### src/rtl/wrr_arb_pkg.sv
// Shared types and helpers for the round-robin arbiters: FSM state encoding,
// the double-width round-robin picker and a one-hot to binary encoder.
package wrr_arb_pkg;

    localparam int MAX_N   = 32;
    localparam int MAX_IDW = 5;

    typedef enum logic {
        IDLE  = 1'b0,
        GRANT = 1'b1
    } state_t;

    // First set req bit at or above the one-hot pointer, wrapping to bit 0.
    // Zero padding above the real width is harmless: the borrow simply runs
    // through it into the upper copy when nothing is found at/above pointer.
    function automatic logic [MAX_N-1:0] rr_pick(
        input logic [MAX_N-1:0] req,
        input logic [MAX_N-1:0] pointer
    );
        logic [2*MAX_N-1:0] dbl;
        logic [2*MAX_N-1:0] gnt_dbl;
        dbl     = {req, req};
        gnt_dbl = dbl & ~(dbl - {{MAX_N{1'b0}}, pointer});
        return gnt_dbl[MAX_N-1:0] | gnt_dbl[2*MAX_N-1:MAX_N];
    endfunction

    function automatic logic [MAX_IDW-1:0] onehot2bin(input logic [MAX_N-1:0] onehot);
        logic [MAX_IDW-1:0] bin;
        bin = '0;
        for (int i = 0; i < MAX_N; i++) begin
            if (onehot[i]) bin = bin | MAX_IDW'(i);
        end
        return bin;
    endfunction

endpackage

### src/rtl/rr_pick_comb.sv
// Parametrised combinational round-robin picker; returns a one-hot winner
// (or zero when no request is present).
module rr_pick_comb
    import wrr_arb_pkg::*;
#(
    parameter int N = 5
) (
    input  logic [N-1:0] i_req,
    input  logic [N-1:0] i_pointer,
    output logic [N-1:0] o_grant
);

    assign o_grant = N'(rr_pick(MAX_N'(i_req), MAX_N'(i_pointer)));

endmodule

### src/rtl/wrr_burst_arbiter.sv
// Weighted round-robin arbiter with packet locking: a winner keeps the grant
// for up to weight[i] packets, or until it idles between packets.
module wrr_burst_arbiter
    import wrr_arb_pkg::*;
#(
    parameter int N   = 5,
    parameter int W   = 4,
    parameter int IDW = $clog2(N)
) (
    input  logic             clk,
    input  logic             rst,
    input  logic [N-1:0]     req,
    input  logic [N*W-1:0]   weight,
    input  logic             ack,
    input  logic             last,
    output logic [N-1:0]     grant,
    output logic             grant_valid,
    output logic [IDW-1:0]   grant_id
);

    state_t         r_state;
    state_t         w_state_nxt;
    logic [N-1:0]   r_grant;
    logic [N-1:0]   w_grant_nxt;
    logic [N-1:0]   r_ptr;
    logic [N-1:0]   w_ptr_nxt;
    logic [W-1:0]   r_credit;
    logic [W-1:0]   w_credit_nxt;
    logic           r_in_pkt;
    logic           w_in_pkt_nxt;

    logic [N-1:0]   w_pick;
    logic [W-1:0]   w_win_weight;
    logic [W-1:0]   w_win_credit;
    logic           w_req_g;
    logic           w_release;

    rr_pick_comb #(.N(N)) u_pick (
        .i_req     (req),
        .i_pointer (r_ptr),
        .o_grant   (w_pick)
    );

    always_comb begin
        w_win_weight = '0;
        for (int i = 0; i < N; i++) begin
            if (w_pick[i]) w_win_weight = w_win_weight | weight[i*W +: W];
        end
    end

    assign w_win_credit = (w_win_weight == '0) ? W'(1) : w_win_weight;

    // Idle release only applies between packets; mid-packet the lock holds.
    assign w_req_g   = |(req & r_grant);
    assign w_release = (ack & last & (r_credit == W'(1)))
                     | (~r_in_pkt & ~ack & ~w_req_g);

    // NOTE: every next-state signal is given its hold value first, so no path
    // through the case leaves one unassigned and no latch is inferred.
    always_comb begin
        w_state_nxt  = r_state;
        w_grant_nxt  = r_grant;
        w_ptr_nxt    = r_ptr;
        w_credit_nxt = r_credit;
        w_in_pkt_nxt = r_in_pkt;
        case (r_state)
            IDLE: begin
                if (|req) begin
                    w_grant_nxt  = w_pick;
                    w_credit_nxt = w_win_credit;
                    w_in_pkt_nxt = 1'b0;
                    w_state_nxt  = GRANT;
                end
            end
            GRANT: begin
                if (ack) begin
                    if (last) begin
                        w_in_pkt_nxt = 1'b0;
                        w_credit_nxt = r_credit - W'(1);
                    end else begin
                        w_in_pkt_nxt = 1'b1;
                    end
                end
                if (w_release) begin
                    w_grant_nxt = '0;
                    w_ptr_nxt   = {r_grant[N-2:0], r_grant[N-1]};
                    w_state_nxt = IDLE;
                end
            end
        endcase
    end

    // NOTE: state registers use non-blocking assignments so every flop samples
    // the pre-edge values, independent of statement order.
    always_ff @(posedge clk) begin
        if (rst) begin
            r_state  <= IDLE;
            r_grant  <= '0;
            r_ptr    <= N'(1);
            r_credit <= '0;
            r_in_pkt <= 1'b0;
        end else begin
            r_state  <= w_state_nxt;
            r_grant  <= w_grant_nxt;
            r_ptr    <= w_ptr_nxt;
            r_credit <= w_credit_nxt;
            r_in_pkt <= w_in_pkt_nxt;
        end
    end

    assign grant       = r_grant;
    assign grant_valid = |r_grant;
    assign grant_id    = IDW'(onehot2bin(MAX_N'(r_grant)));

endmodule

### config.mk
export PLATFORM = ihp-sg13g2
export DESIGN_NAME = wrr_burst_arbiter
export DESIGN_NICKNAME = d
export VERILOG_FILES = /design/src/rtl/wrr_arb_pkg.sv /design/src/rtl/rr_pick_comb.sv /design/src/rtl/wrr_burst_arbiter.sv
export SDC_FILE = /design/constraint.sdc
export NUM_CORES = 1
export LEC_CHECK = 0
export BUFFER_PORTS_ARGS = -buffer_cell sg13g2_buf_2
export CAP_MARGIN = 20
export CELL_PAD_IN_SITES_DETAIL_PLACEMENT = 2
export CELL_PAD_IN_SITES_GLOBAL_PLACEMENT = 2
export CORE_ASPECT_RATIO = 1.2
export CORE_UTILIZATION = 36
export CTS_BUF_LIST = sg13g2_buf_8
export DETAILED_ROUTE_END_ITERATION = 10
export GPL_TIMING_DRIVEN = 0
export PLACE_DENSITY_LB_ADDON = 0.15
export SLEW_MARGIN = 20
export SYNTH_ARGS = -nofsm -noshare
export SYNTH_HDL_FRONTEND = slang
export SYNTH_SLANG_ARGS = --single-unit
export TNS_END_PERCENT = 30
### constraint.sdc
create_clock -name clk -period 2.9 [get_ports clk]
set_input_delay 0.58 -clock clk [delete_from_list [all_inputs] [get_ports clk]]
set_output_delay 0.58 -clock clk [all_outputs]
set_load 0.01 [all_outputs]
### ihp-sg13g2_excerpts/config.mk
# Some lines of ihp-sg13g2/config.mk
# The design's config.mk overrides what is set with ?=.
export DONT_USE_CELLS += \
sg13g2_lgcp_1 \
sg13g2_sighold \
sg13g2_slgcp_1 \
sg13g2_dfrbp_2
export CORE_MARGIN ?= 17.5
export PLACE_DENSITY ?= 0.65
export MIN_ROUTING_LAYER    ?= Metal2
export MAX_ROUTING_LAYER    ?= Metal5
### ihp-sg13g2_excerpts/tech.lef
# Some lines of ihp-sg13g2/lef/sg13g2_tech.lef
LAYER Metal1
  TYPE ROUTING ;
  DIRECTION HORIZONTAL ;
  PITCH 0.42 ;
  WIDTH 0.16 ;
END Metal1
LAYER Metal2
  TYPE ROUTING ;
  DIRECTION VERTICAL ;
  PITCH 0.48 ;
  WIDTH 0.20 ;
END Metal2
LAYER Metal3
  TYPE ROUTING ;
  DIRECTION HORIZONTAL ;
  PITCH 0.42 ;
  WIDTH 0.20 ;
END Metal3
LAYER Metal4
  TYPE ROUTING ;
  DIRECTION VERTICAL ;
  PITCH 0.48 ;
  WIDTH 0.20 ;
END Metal4
LAYER Metal5
  TYPE ROUTING ;
  DIRECTION HORIZONTAL ;
  PITCH 0.42 ;
  WIDTH 0.20 ;
END Metal5
# Some lines of ihp-sg13g2/lef/sg13g2_stdcell.lef
SITE CoreSite
  CLASS CORE ;
  SIZE 0.48 BY 3.78 ;
END CoreSite
### ihp-sg13g2_excerpts/setRC.tcl
# Some lines of ihp-sg13g2/setRC.tcl
# Resistance in kohm and capacitance in pF, per um of wire. Final timing uses extracted values instead.
set_layer_rc -layer Metal2 -resistance 2.53519E-03 -capacitance 1.69121E-04
set_layer_rc -layer Metal3 -resistance 1.54329E-03 -capacitance 1.82832E-04
set_layer_rc -layer Metal4 -resistance 6.31424E-04 -capacitance 1.66454E-04
set_layer_rc -layer Metal5 -resistance 6.84051E-04 -capacitance 8.57431E-05
set_wire_rc -signal -resistance 2.07259E-03 -capacitance 1.73072E-04
set_wire_rc -clock -resistance 2.48603E-03 -capacitance 1.44812E-04
### ihp-sg13g2_excerpts/cells.lib
/* Parts of the Liberty data used for synthesis and timing (excerpt, values as in the source).
   Cells: for some kinds of gate, the type with the most instances after synthesis (run 1). Some
   cells of the worst setup path after layout (run 1) are included. Delay tables are given for some
   arcs of that path, cut to the rows and columns near its slews and loads. Where several tables fit
   an arc's edges, the slowest sets its delay; tables that set no delay on this path are left out.
   Other cells, attributes and tables are omitted. */
/* ihp-sg13g2/lib/sg13g2_stdcell_typ_1p20V_25C.lib */
library (sg13g2_stdcell_typ_1p20V_25C) {
  delay_model : table_lookup;
  capacitive_load_unit (1,pf);
  leakage_power_unit : "1pW";
  time_unit : "1ns";
  voltage_unit : "1V";
  nom_temperature : 25;
  nom_voltage : 1.2;
  operating_conditions (sg13g2_stdcell_typ_1p20V_25C) {
    process : 1;
    temperature : 25;
    voltage : 1.2;
  }
  lu_table_template (TIMING_DELAY_7x7ds1) {
    variable_1 : input_net_transition;
    variable_2 : total_output_net_capacitance;
  }
  cell (sg13g2_a221oi_1) {
    area : 14.5152;
    pin (Y) {
      direction : "output";
      function : "!((A1*A2)+(B1*B2)+C1)";
      timing () {
        related_pin : "A1";
        timing_sense : negative_unate;
        timing_type : combinational;
        when : "(A2 * B1 * !B2 * !C1)";
        cell_rise (TIMING_DELAY_7x7ds1) {
          index_1 ("0.0966, 0.174");
          index_2 ("0.001, 0.0234");
          values ( \
            "0.135137, 0.3378", \
            "0.154811, 0.360753" \
          );
        }
      }
    }
    pin (A1) {
      direction : "input";
      capacitance : 0.00296655;
    }
    pin (A2) {
      direction : "input";
      capacitance : 0.00300247;
    }
    pin (B1) {
      direction : "input";
      capacitance : 0.00292453;
    }
    pin (B2) {
      direction : "input";
      capacitance : 0.00302059;
    }
    pin (C1) {
      direction : "input";
      capacitance : 0.0028559;
    }
  }
  cell (sg13g2_buf_2) {
    area : 9.072;
    pin (X) {
      direction : "output";
      function : "A";
      timing () {
        related_pin : "A";
        timing_sense : positive_unate;
        timing_type : combinational;
        cell_rise (TIMING_DELAY_7x7ds1) {
          index_1 ("0.0186, 0.0966");
          index_2 ("0.001, 0.0468, 0.078");
          values ( \
            "0.0560683, 0.126202, 0.169967", \
            "0.0935084, 0.164723, 0.20844" \
          );
        }
      }
    }
    pin (A) {
      direction : "input";
      capacitance : 0.00261926;
    }
  }
  cell (sg13g2_nand2_1) {
    area : 7.2576;
    cell_leakage_power : 81.2456;
    pin (Y) {
      direction : "output";
      function : "!(A*B)";
    }
    pin (A) {
      direction : "input";
      capacitance : 0.00288593;
    }
    pin (B) {
      direction : "input";
      capacitance : 0.00297812;
    }
  }
  cell (sg13g2_nor2_1) {
    area : 7.2576;
    cell_leakage_power : 82.9235;
    pin (Y) {
      direction : "output";
      function : "!(A+B)";
    }
    pin (A) {
      direction : "input";
      capacitance : 0.00304068;
    }
    pin (B) {
      direction : "input";
      capacitance : 0.00291906;
    }
  }
  cell (sg13g2_nor2_2) {
    area : 10.8864;
    pin (Y) {
      direction : "output";
      function : "!(A+B)";
      timing () {
        related_pin : "B";
        timing_sense : negative_unate;
        timing_type : combinational;
        cell_fall (TIMING_DELAY_7x7ds1) {
          index_1 ("0.3294, 0.6408, 1.263");
          index_2 ("0.0234, 0.039");
          values ( \
            "0.150354, 0.188545", \
            "0.202549, 0.257308", \
            "0.270547, 0.349765" \
          );
        }
      }
    }
    pin (A) {
      direction : "input";
      capacitance : 0.00580332;
    }
    pin (B) {
      direction : "input";
      capacitance : 0.00560432;
    }
  }
  cell (sg13g2_o21ai_1) {
    area : 9.072;
    cell_leakage_power : 126.64;
    pin (Y) {
      direction : "output";
      function : "!((A1+A2)*B1)";
      timing () {
        related_pin : "B1";
        timing_sense : negative_unate;
        timing_type : combinational;
        when : "(!A1 * A2)";
        cell_rise (TIMING_DELAY_7x7ds1) {
          index_1 ("0.0186, 0.0966");
          index_2 ("0.001, 0.0234");
          values ( \
            "0.0262113, 0.103863", \
            "0.049992, 0.147256" \
          );
        }
      }
    }
    pin (A1) {
      direction : "input";
      capacitance : 0.00337155;
    }
    pin (A2) {
      direction : "input";
      capacitance : 0.0033406;
    }
    pin (B1) {
      direction : "input";
      capacitance : 0.00320963;
    }
  }
  cell (sg13g2_or4_1) {
    area : 14.5152;
    pin (X) {
      direction : "output";
      function : "(A+B+C+D)";
      timing () {
        related_pin : "A";
        timing_sense : positive_unate;
        timing_type : combinational;
        cell_fall (TIMING_DELAY_7x7ds1) {
          index_1 ("0.0966, 0.174, 0.3294");
          index_2 ("0.001, 0.0234");
          values ( \
            "0.21251, 0.299456", \
            "0.231399, 0.318971", \
            "0.259576, 0.349301" \
          );
        }
      }
    }
    pin (A) {
      direction : "input";
      capacitance : 0.00258785;
    }
    pin (B) {
      direction : "input";
      capacitance : 0.00249715;
    }
    pin (C) {
      direction : "input";
      capacitance : 0.00246439;
    }
    pin (D) {
      direction : "input";
      capacitance : 0.00238229;
    }
  }
}
-- Cells and area after synthesis (run 1), for the excerpt's cell types
- instances and area (cell ; number ; area of all instances (um^2)):
    o21ai_1 ; 28 ; 254.0
    nor2_1 ; 25 ; 181.4
    nand2_1 ; 20 ; 145.2
    a221oi_1 ; 6 ; 87.1
    or4_1 ; 4 ; 58.1
    nor2_2 ; 1 ; 10.9
    types not in the excerpt (21) ; 137 ; 1948.3
    all cells ; 221 ; 2684.9

-- Worst setup path after layout (run 1), arc by arc
Loads are pin plus wire capacitance. Wire resistance can move a delay away from a plain table lookup.
- path kind: input-to-reg
- input arrival: 0.5800 ns
- arc by arc (cell ; timing arc ; edge in and out ; input wire delay (ns) ; input transition (ns) ; fanout ; load (pF) ; cell delay (ns)):
    buf_2 ; A->X ; rise->rise ; 0.0000 ; 0.0001 ; 6 ; 0.0277 ; 0.0875
    nor2b_2 ; B_N->Y ; rise->rise ; 0.0006 ; 0.0653 ; 2 ; 0.0084 ; 0.1233
    o21ai_1 ; A1->Y ; rise->fall ; 0.0000 ; 0.0710 ; 3 ; 0.0178 ; 0.1400
    a221oi_1 ; B2->Y ; fall->rise ; 0.0002 ; 0.1216 ; 6 ; 0.0363 ; 0.4598
    nor2_2 ; B->Y ; rise->fall ; 0.0011 ; 0.5022 ; 6 ; 0.0264 ; 0.1882
    a221oi_1 ; A1->Y ; fall->rise ; 0.0002 ; 0.1389 ; 1 ; 0.0044 ; 0.1770
    nand4_1 ; C->Y ; rise->fall ; 0.0000 ; 0.1310 ; 2 ; 0.0134 ; 0.2153
    or4_1 ; A->X ; fall->fall ; 0.0002 ; 0.1797 ; 1 ; 0.0037 ; 0.2429
    o21ai_1 ; B1->Y ; fall->rise ; 0.0000 ; 0.0453 ; 1 ; 0.0033 ; 0.0430
- arrival: 2.2594 ns
- data required time: 2.9106 ns
- slack: 0.6512 ns

==> results of run 1 <==
[where the power goes]
part,total (mW),switching [mW],internal [mW]
Combinational,0.124,0.0738,0.0498
Clock,0.191,0.0638,0.127
Sequential,0.325,0.0108,0.315
[worst paths after layout]
| path | end | slack (ns) | depth (start not counted) |
|---|---|---|---|
| setup / recovery | r_credit[0] | 0.65 | 9 |
| hold / removal | r_in_pkt | 0.30 | 2 |
| setup reg to reg | r_credit[0] | 0.96 | 8 |
| hold reg to reg | r_in_pkt | 0.30 | 2 |
[synthesized netlist by cell type]
| cell type | number | area [um^2] |
|---|---|---|
| nor2_2 | 1 | 10.9 |
| nor2_1 | 25 | 181 |
| a22oi_1 | 10 | 108 |
| o21ai_1 | 28 | 254 |
| or4_1 | 4 | 58.1 |
| a221oi_1 | 6 | 87.1 |
| buf_1 | 7 | 50.8 |
| a21oi_1 | 13 | 118 |
| nor2b_2 | 2 | 25.4 |
| nand2_1 | 20 | 145 |
| xnor2_1 | 3 | 43.5 |
| or2_1 | 5 | 45.4 |
| tiehi | 1 | 7.26 |
| a21o_1 | 2 | 25.4 |
| inv_1 | 13 | 70.8 |
| nand4_1 | 7 | 76.2 |
| nand2b_2 | 1 | 14.5 |
| nand3b_1 | 3 | 38.1 |
| and2_1 | 9 | 81.6 |
| or3_1 | 2 | 25.4 |
| dfrbpq_1 | 16 | 784 |
| nand2b_1 | 7 | 63.5 |
| nor4_1 | 4 | 43.5 |
| nand3_1 | 12 | 109 |
| nor2b_1 | 9 | 81.6 |
| mux2_1 | 4 | 72.6 |
| nor3_1 | 7 | 63.5 |
[final cells by class]
cell class              count  share of cell area (%)
clock buffers               5                    3.58
repair buffers             44                    11.7
multi-input cells         184                    53.7
inverters                  13                    2.15
tie cells                  16                    3.52
plain buffers               7                    1.54
flip-flops and latches     16                    23.8
[state kept, by name, indices dropped and copies added (netlist names)]
register / count
r_state: 1
r_ptr: 5
grant: 5
r_in_pkt: 1
r_credit: 4
[per-stage QoR]
step                      power, mW  utilization (%)  hold WS, ns
after floorplan               0.400                -        0.281
after global placement        0.444             44.1        0.302
after detailed placement      0.450             44.8        0.296
after CTS                     0.642             46.5        0.303
after global routing          0.668             46.5        0.329
final                         0.640             46.5        0.302
[critical path, cell delays in order]
cell and delay [ns]:
buf_2 0.09, nor2b_2 0.12, o21ai_1 0.14, a221oi_1 0.46
nor2_2 0.19, a221oi_1 0.18, nand4_1 0.22, or4_1 0.24
o21ai_1 0.04
[per-layer routing]
layer | GRT usage [%] | vias up
Metal1 | - | 919
Metal2 | 21.3 | 794
Metal3 | 10.4 | 39
Metal4 | 0 | 0
Metal5 | 0 | -
[cell families after synthesis]
kind of cell           share of synthesized area [%]
AO/OA/AOI/OAI                                   22.1
AND/OR/NAND/NOR                                 39.6
XOR/XNOR                                        1.62
multiplexers                                    2.70
buffers and inverters                           4.53
flip-flops                                      29.2
other                                          0.270
==> summary.txt, run 1 <==
STA
  – Slew of the pin with the lowest slew margin: between 0.5 and 0.6 ns
  – Period Utilization, post-route: approximately 78%
  – Final Critical Period: roughly 2.2 ns
  – RSZ-0062 raised after global routing: false
  – Final Max Slew Viols: 0
  – Fin Clk Skew: around 0.0017 ns
  – Fin Setup TNS: 0 ns
  – Final setup violating endpoints: 0
  – Final hold vios: 0
  – Final setup margin: 0.651 ns
  – Slew HR: about four fifths
  – Max-fanout violation count: 0
  – Max Clock Freq: between 400 and 500 MHz

Critical path
  – Reg2reg start: r_ptr[1]
  – Worst path arrival time: 2.26 ns
  – WP data required: slightly below 3 ns
  – Endpoint class of the critical path: register
  – Crit path launch: req[1]
  – Setup Crit Path Kind: input port to register
  – Worst Path Max Fanout: 6
  – CP Launch Type: input port

Clock network
  – Post-CTS Setup Bufs: 0
  – H-tree depth: 2
  – Clk buf depth: 2
  – CTS tree: done
  – Post-CTS Hold Buffers: 0
  – Post-cts resize count: 0
  – Clock latency on the worst-skew pair: between 0.1 and 0.15 ns
  – Clk slew on worst S/H paths: 0.03 ns
  – Root Driver: buf_8
  – # clock sinks: 16
  – Total CTS buffers: 5

Routing
  – Top Layer Used: Metal4
  – WL Metal2: slightly below 5000 um
  – Via-to-Cell Ratio: 6.15
  – WL per Instance: about 28 um
  – Remaining DRCs: 0
  – DR iter-0 viols: 110
  – Metal3 wire length: ~2900 um
  – Pre-antenna DRT Iters: 4
  – Post-route ant nets: 0
  – Vias: 1752
  – Metal4 wire length: around 170 um
  – WL final: approximately 8000 um

Finish
  – Area grow syn2layout: 22.8%
  – Multi-input gate area in the final layout: between 0.0015 and 0.002 mm^2
  – Fillers: ~530
  – Commonest non-fill, non-tap cell in the layout: buf_2
  – Layout Nets: ~320
  – Ratio of cells with drive above 1 in the final layout: about 16%
  – Fin cells: ~290
  – Ant. Diodes: 0
  – Most frequent cells in the layout: buf_2 (37), o21ai_1 (28), nor2_1 (25)
  – Cell area after layout: 0.00330 mm^2
  – Sequential cell area: 784 um^2

Global route
  – First-pass GRT wire length: approximately 13000 um
  – Remaining global-route overflow: 0
  – Vias in the first global route: 1881
  – Initial antenna violation count: 0
  – Pin count of the biggest net entering global routing: 9
  – GR Util All Layers: 7.68%

Floorplanning
  – Die width: between 100 and 150 um
  – Well tap count: 0
  – Die footprint: approximately 0.015 mm^2
  – Placement Rows: 24
  – Initial Util: around 38%
  – Top-level port count: 38
  – Die Height: about 130 um
  – Core area: between 0.007 and 0.008 mm^2

Worst hold path
  – Hold Startpoint: r_in_pkt
  – Hold Crit Class: register to register

Placed design
  – Port Buf Inserts: 37
  – Final RePlAce weighted congestion: 0.477
  – DP Worst Slack: around 0.54 ns
  – DP Cell Count: 280
  – HPWL after detailed placement: 6500 um
  – Dpl cell area: about 0.0032 mm^2

Logic synthesis
  – Seq/Total Area, Yosys: 29.2%
  – Synthesized instance count: 221
  – Synth Warn #: 1
  – Register bit total from synthesis: 16
  – Yosys cell types: 27
  – Post-Syn Area: around 0.0027 mm^2
  – Avg Synthesized Cell Area: ~12 um^2

Status
  – Status: complete, no violations

Power
  – Pwr Density: 194 mW/mm^2
  – P_leak: roughly 240 nW
  – Max VDD drop: about 0.0027 V

Job
  – Max cap viols: 0
No activity file was read; power rests on OpenSTA's default activity.
==> run 2: changes to the inputs <==
Settings changed: CORE_UTILIZATION 36 to 30.
Clock period 2.9 ns to 1.85 ns, I/O delays scaled along.
==> summary.txt, run 2 (same netlist as run 1, synthesis figures left out) <==
Worst hold path
  – Hold Crit Class: register to register

Placed design
  – DP Cell Count: 280
  – HPWL after detailed placement: roughly 6700 um
  – Final RePlAce weighted congestion: around 0.47
  – Port Buf Inserts: 37
  – DP Worst Slack: -0.369 ns

STA
  – Slew of the pin with the lowest slew margin: ~0.33 ns
  – Final hold vios: 0
  – Final setup margin: 0.0561 ns
  – Fin Clk Skew: around 0.00095 ns
  – Fin Setup TNS: 0 ns
  – Final hold slack: 0.309 ns
  – Max-fanout violation count: 0
  – Period Utilization, post-route: 97.0%
  – Final setup violating endpoints: 0
  – Max Clock Freq: about 560 MHz
  – Final Max Slew Viols: 0
  – Final Critical Period: ~1.8 ns
  – Slew HR: 86.9%

Finish
  – Commonest non-fill, non-tap cell in the layout: buf_2
  – Ant. Diodes: 0
  – Fin cells: slightly below 300
  – Layout Nets: 328
  – Most frequent cells in the layout: buf_2 (43), o21ai_1 (28), nor2_1 (24)
  – Ratio of cells with drive above 1 in the final layout: between 10% and 20%
  – Area grow syn2layout: 28.0%

Routing
  – Post-route ant nets: 0
  – Top Layer Used: Metal4
  – WL Metal2: 4940 um
  – Metal4 wire length: ~300 um
  – Pre-antenna DRT Iters: 4
  – WL per Instance: between 20 and 30 um
  – Via-to-Cell Ratio: between 6 and 7
  – Metal3 wire length: ~3300 um
  – DR iter-0 viols: between 100 and 150
  – WL final: around 8500 um
  – Vias: 1800
  – Remaining DRCs: 0

Critical path
  – Worst setup endpoint: r_credit[0]
  – Setup Crit Path Kind: input port to register
  – Worst path arrival time: ~1.8 ns
  – WP data required: between 1.5 and 2 ns
  – Endpoint class of the critical path: register
  – Reg2reg end: r_credit[0]
  – Slowest CP cell: a221oi_1
  – Critical path's largest stage delay: ~0.3 ns
  – Reg2reg start: r_ptr[0]
  – Reg2reg path depth: 9
  – WP buf/inv: 1
  – Critical path depth: 9
  – CP Launch Type: input port
  – Worst Path Max Fanout: 6
  – Crit-path cells: buf_2 > nand2b_1 > a221oi_1 > or4_1 > nand3_1 > a221oi_1 > nand4_1 > or4_1 > o21ai_1
  – Crit path launch: req[1]
  – Reg2Reg Setup Slack: between 0.1 and 0.15 ns
  – CP top delay family: simple AND/OR/NAND/NOR gates

Clock network
  – Clock latency on the worst-skew pair: ~0.14 ns
  – Clk slew on worst S/H paths: ~0.03 ns
  – Root Driver: buf_8
  – # clock sinks: 16
  – CTS tree: done
  – Total CTS buffers: 5
  – Clk buf depth: 2
  – H-tree depth: 2

Floorplanning
  – Core area: 0.00877 mm^2
  – Die Height: about 140 um
  – Die footprint: approximately 0.017 mm^2
  – Top-level port count: 38
  – Die width: between 100 and 150 um
  – Well tap count: 0
  – Placement Rows: 27
  – Initial Util: between 30% and 40%

Job
  – Max cap viols: 0

Global route
  – Remaining global-route overflow: 0
  – GR Util All Layers: under 10%
  – Vias in the first global route: 1904
  – First-pass GRT wire length: approximately 13000 um
  – Pin count of the biggest net entering global routing: 9
  – Initial antenna violation count: 0

Status
  – Status: complete, no violations

Power
  – P_leak: between 300 and 400 nW
  – Max VDD drop: between 0.002 and 0.0025 V
  – Pwr Density: 297 mW/mm^2
## run 2: changes by cell type in the layout (fill, tap and decap cells not counted)
cell and delta:
nor2_1 -1, nor3_2 +1, nor3_1 -1, nor4_2 +1, buf_2 +6, nor4_1 -1, dfrbpq_2 +2, buf_8 +1
dfrbpq_1 -2, buf_1 +5, nor2_2 +1
## run 2: stage by stage
step | utilization (%) | power (mW) | instance area (um^2)
after floorplan | - | 0.627 | 2790
after global placement | 35.7 | 0.701 | 3130
after detailed placement | 36.3 | 0.709 | 3180
after CTS | 38.3 | 1.02 | 3360
after global routing | 39.2 | 1.07 | 3440
final | 39.2 | 1.02 | 3440
## run 2: worst min path at each step
stage,start,endpoint,slack [ns],cells after the start
after floorplan,r_in_pkt,r_in_pkt,0.28,2
after global placement,r_in_pkt,r_in_pkt,0.29,2
after detailed placement,r_in_pkt,r_in_pkt,0.30,2
after CTS,r_in_pkt,r_in_pkt,0.31,2
after global routing,r_in_pkt,r_in_pkt,0.33,2
final,r_in_pkt,r_in_pkt,0.31,2
## run 2: per-layer routing
layer / global-route usage [%] / vias to the layer above
Metal5: 0 / -
Metal4: 0 / 0
Metal3: 9.70 / 37
Metal2: 18.2 / 821
Metal1: - / 942
## run 2: area by class of cell
cell class                 instances  area (um^2)
fill                             667         5330
multi-input combinational        184         1790
sequential                        16          787
timing repair buffer              56          501
clock buffer                       5          118
tie                               16          116
inverter                          13         70.8
buffer                             7         50.8
## run 2: power by group
group          total [mW]  switching [mW]  internal, mW
sequential          0.512          0.0177         0.494
combinational       0.208           0.123        0.0853
clock               0.301           0.102         0.199
## run 2: tightest hold or removal path: stages, from the launching register on
cell	delay (ns)
dfrbpq_1	0.17
o21ai_1	0.05
a21oi_1	0.06
## run 2: repair_timing
action | in CTS | in global routing
hold buffers | 0 | 0
setup buffers | 4 | 8
setup endpoints to repair | 5 | 6
gates resized for setup | 3 | 6
pin swaps | 2 | 6
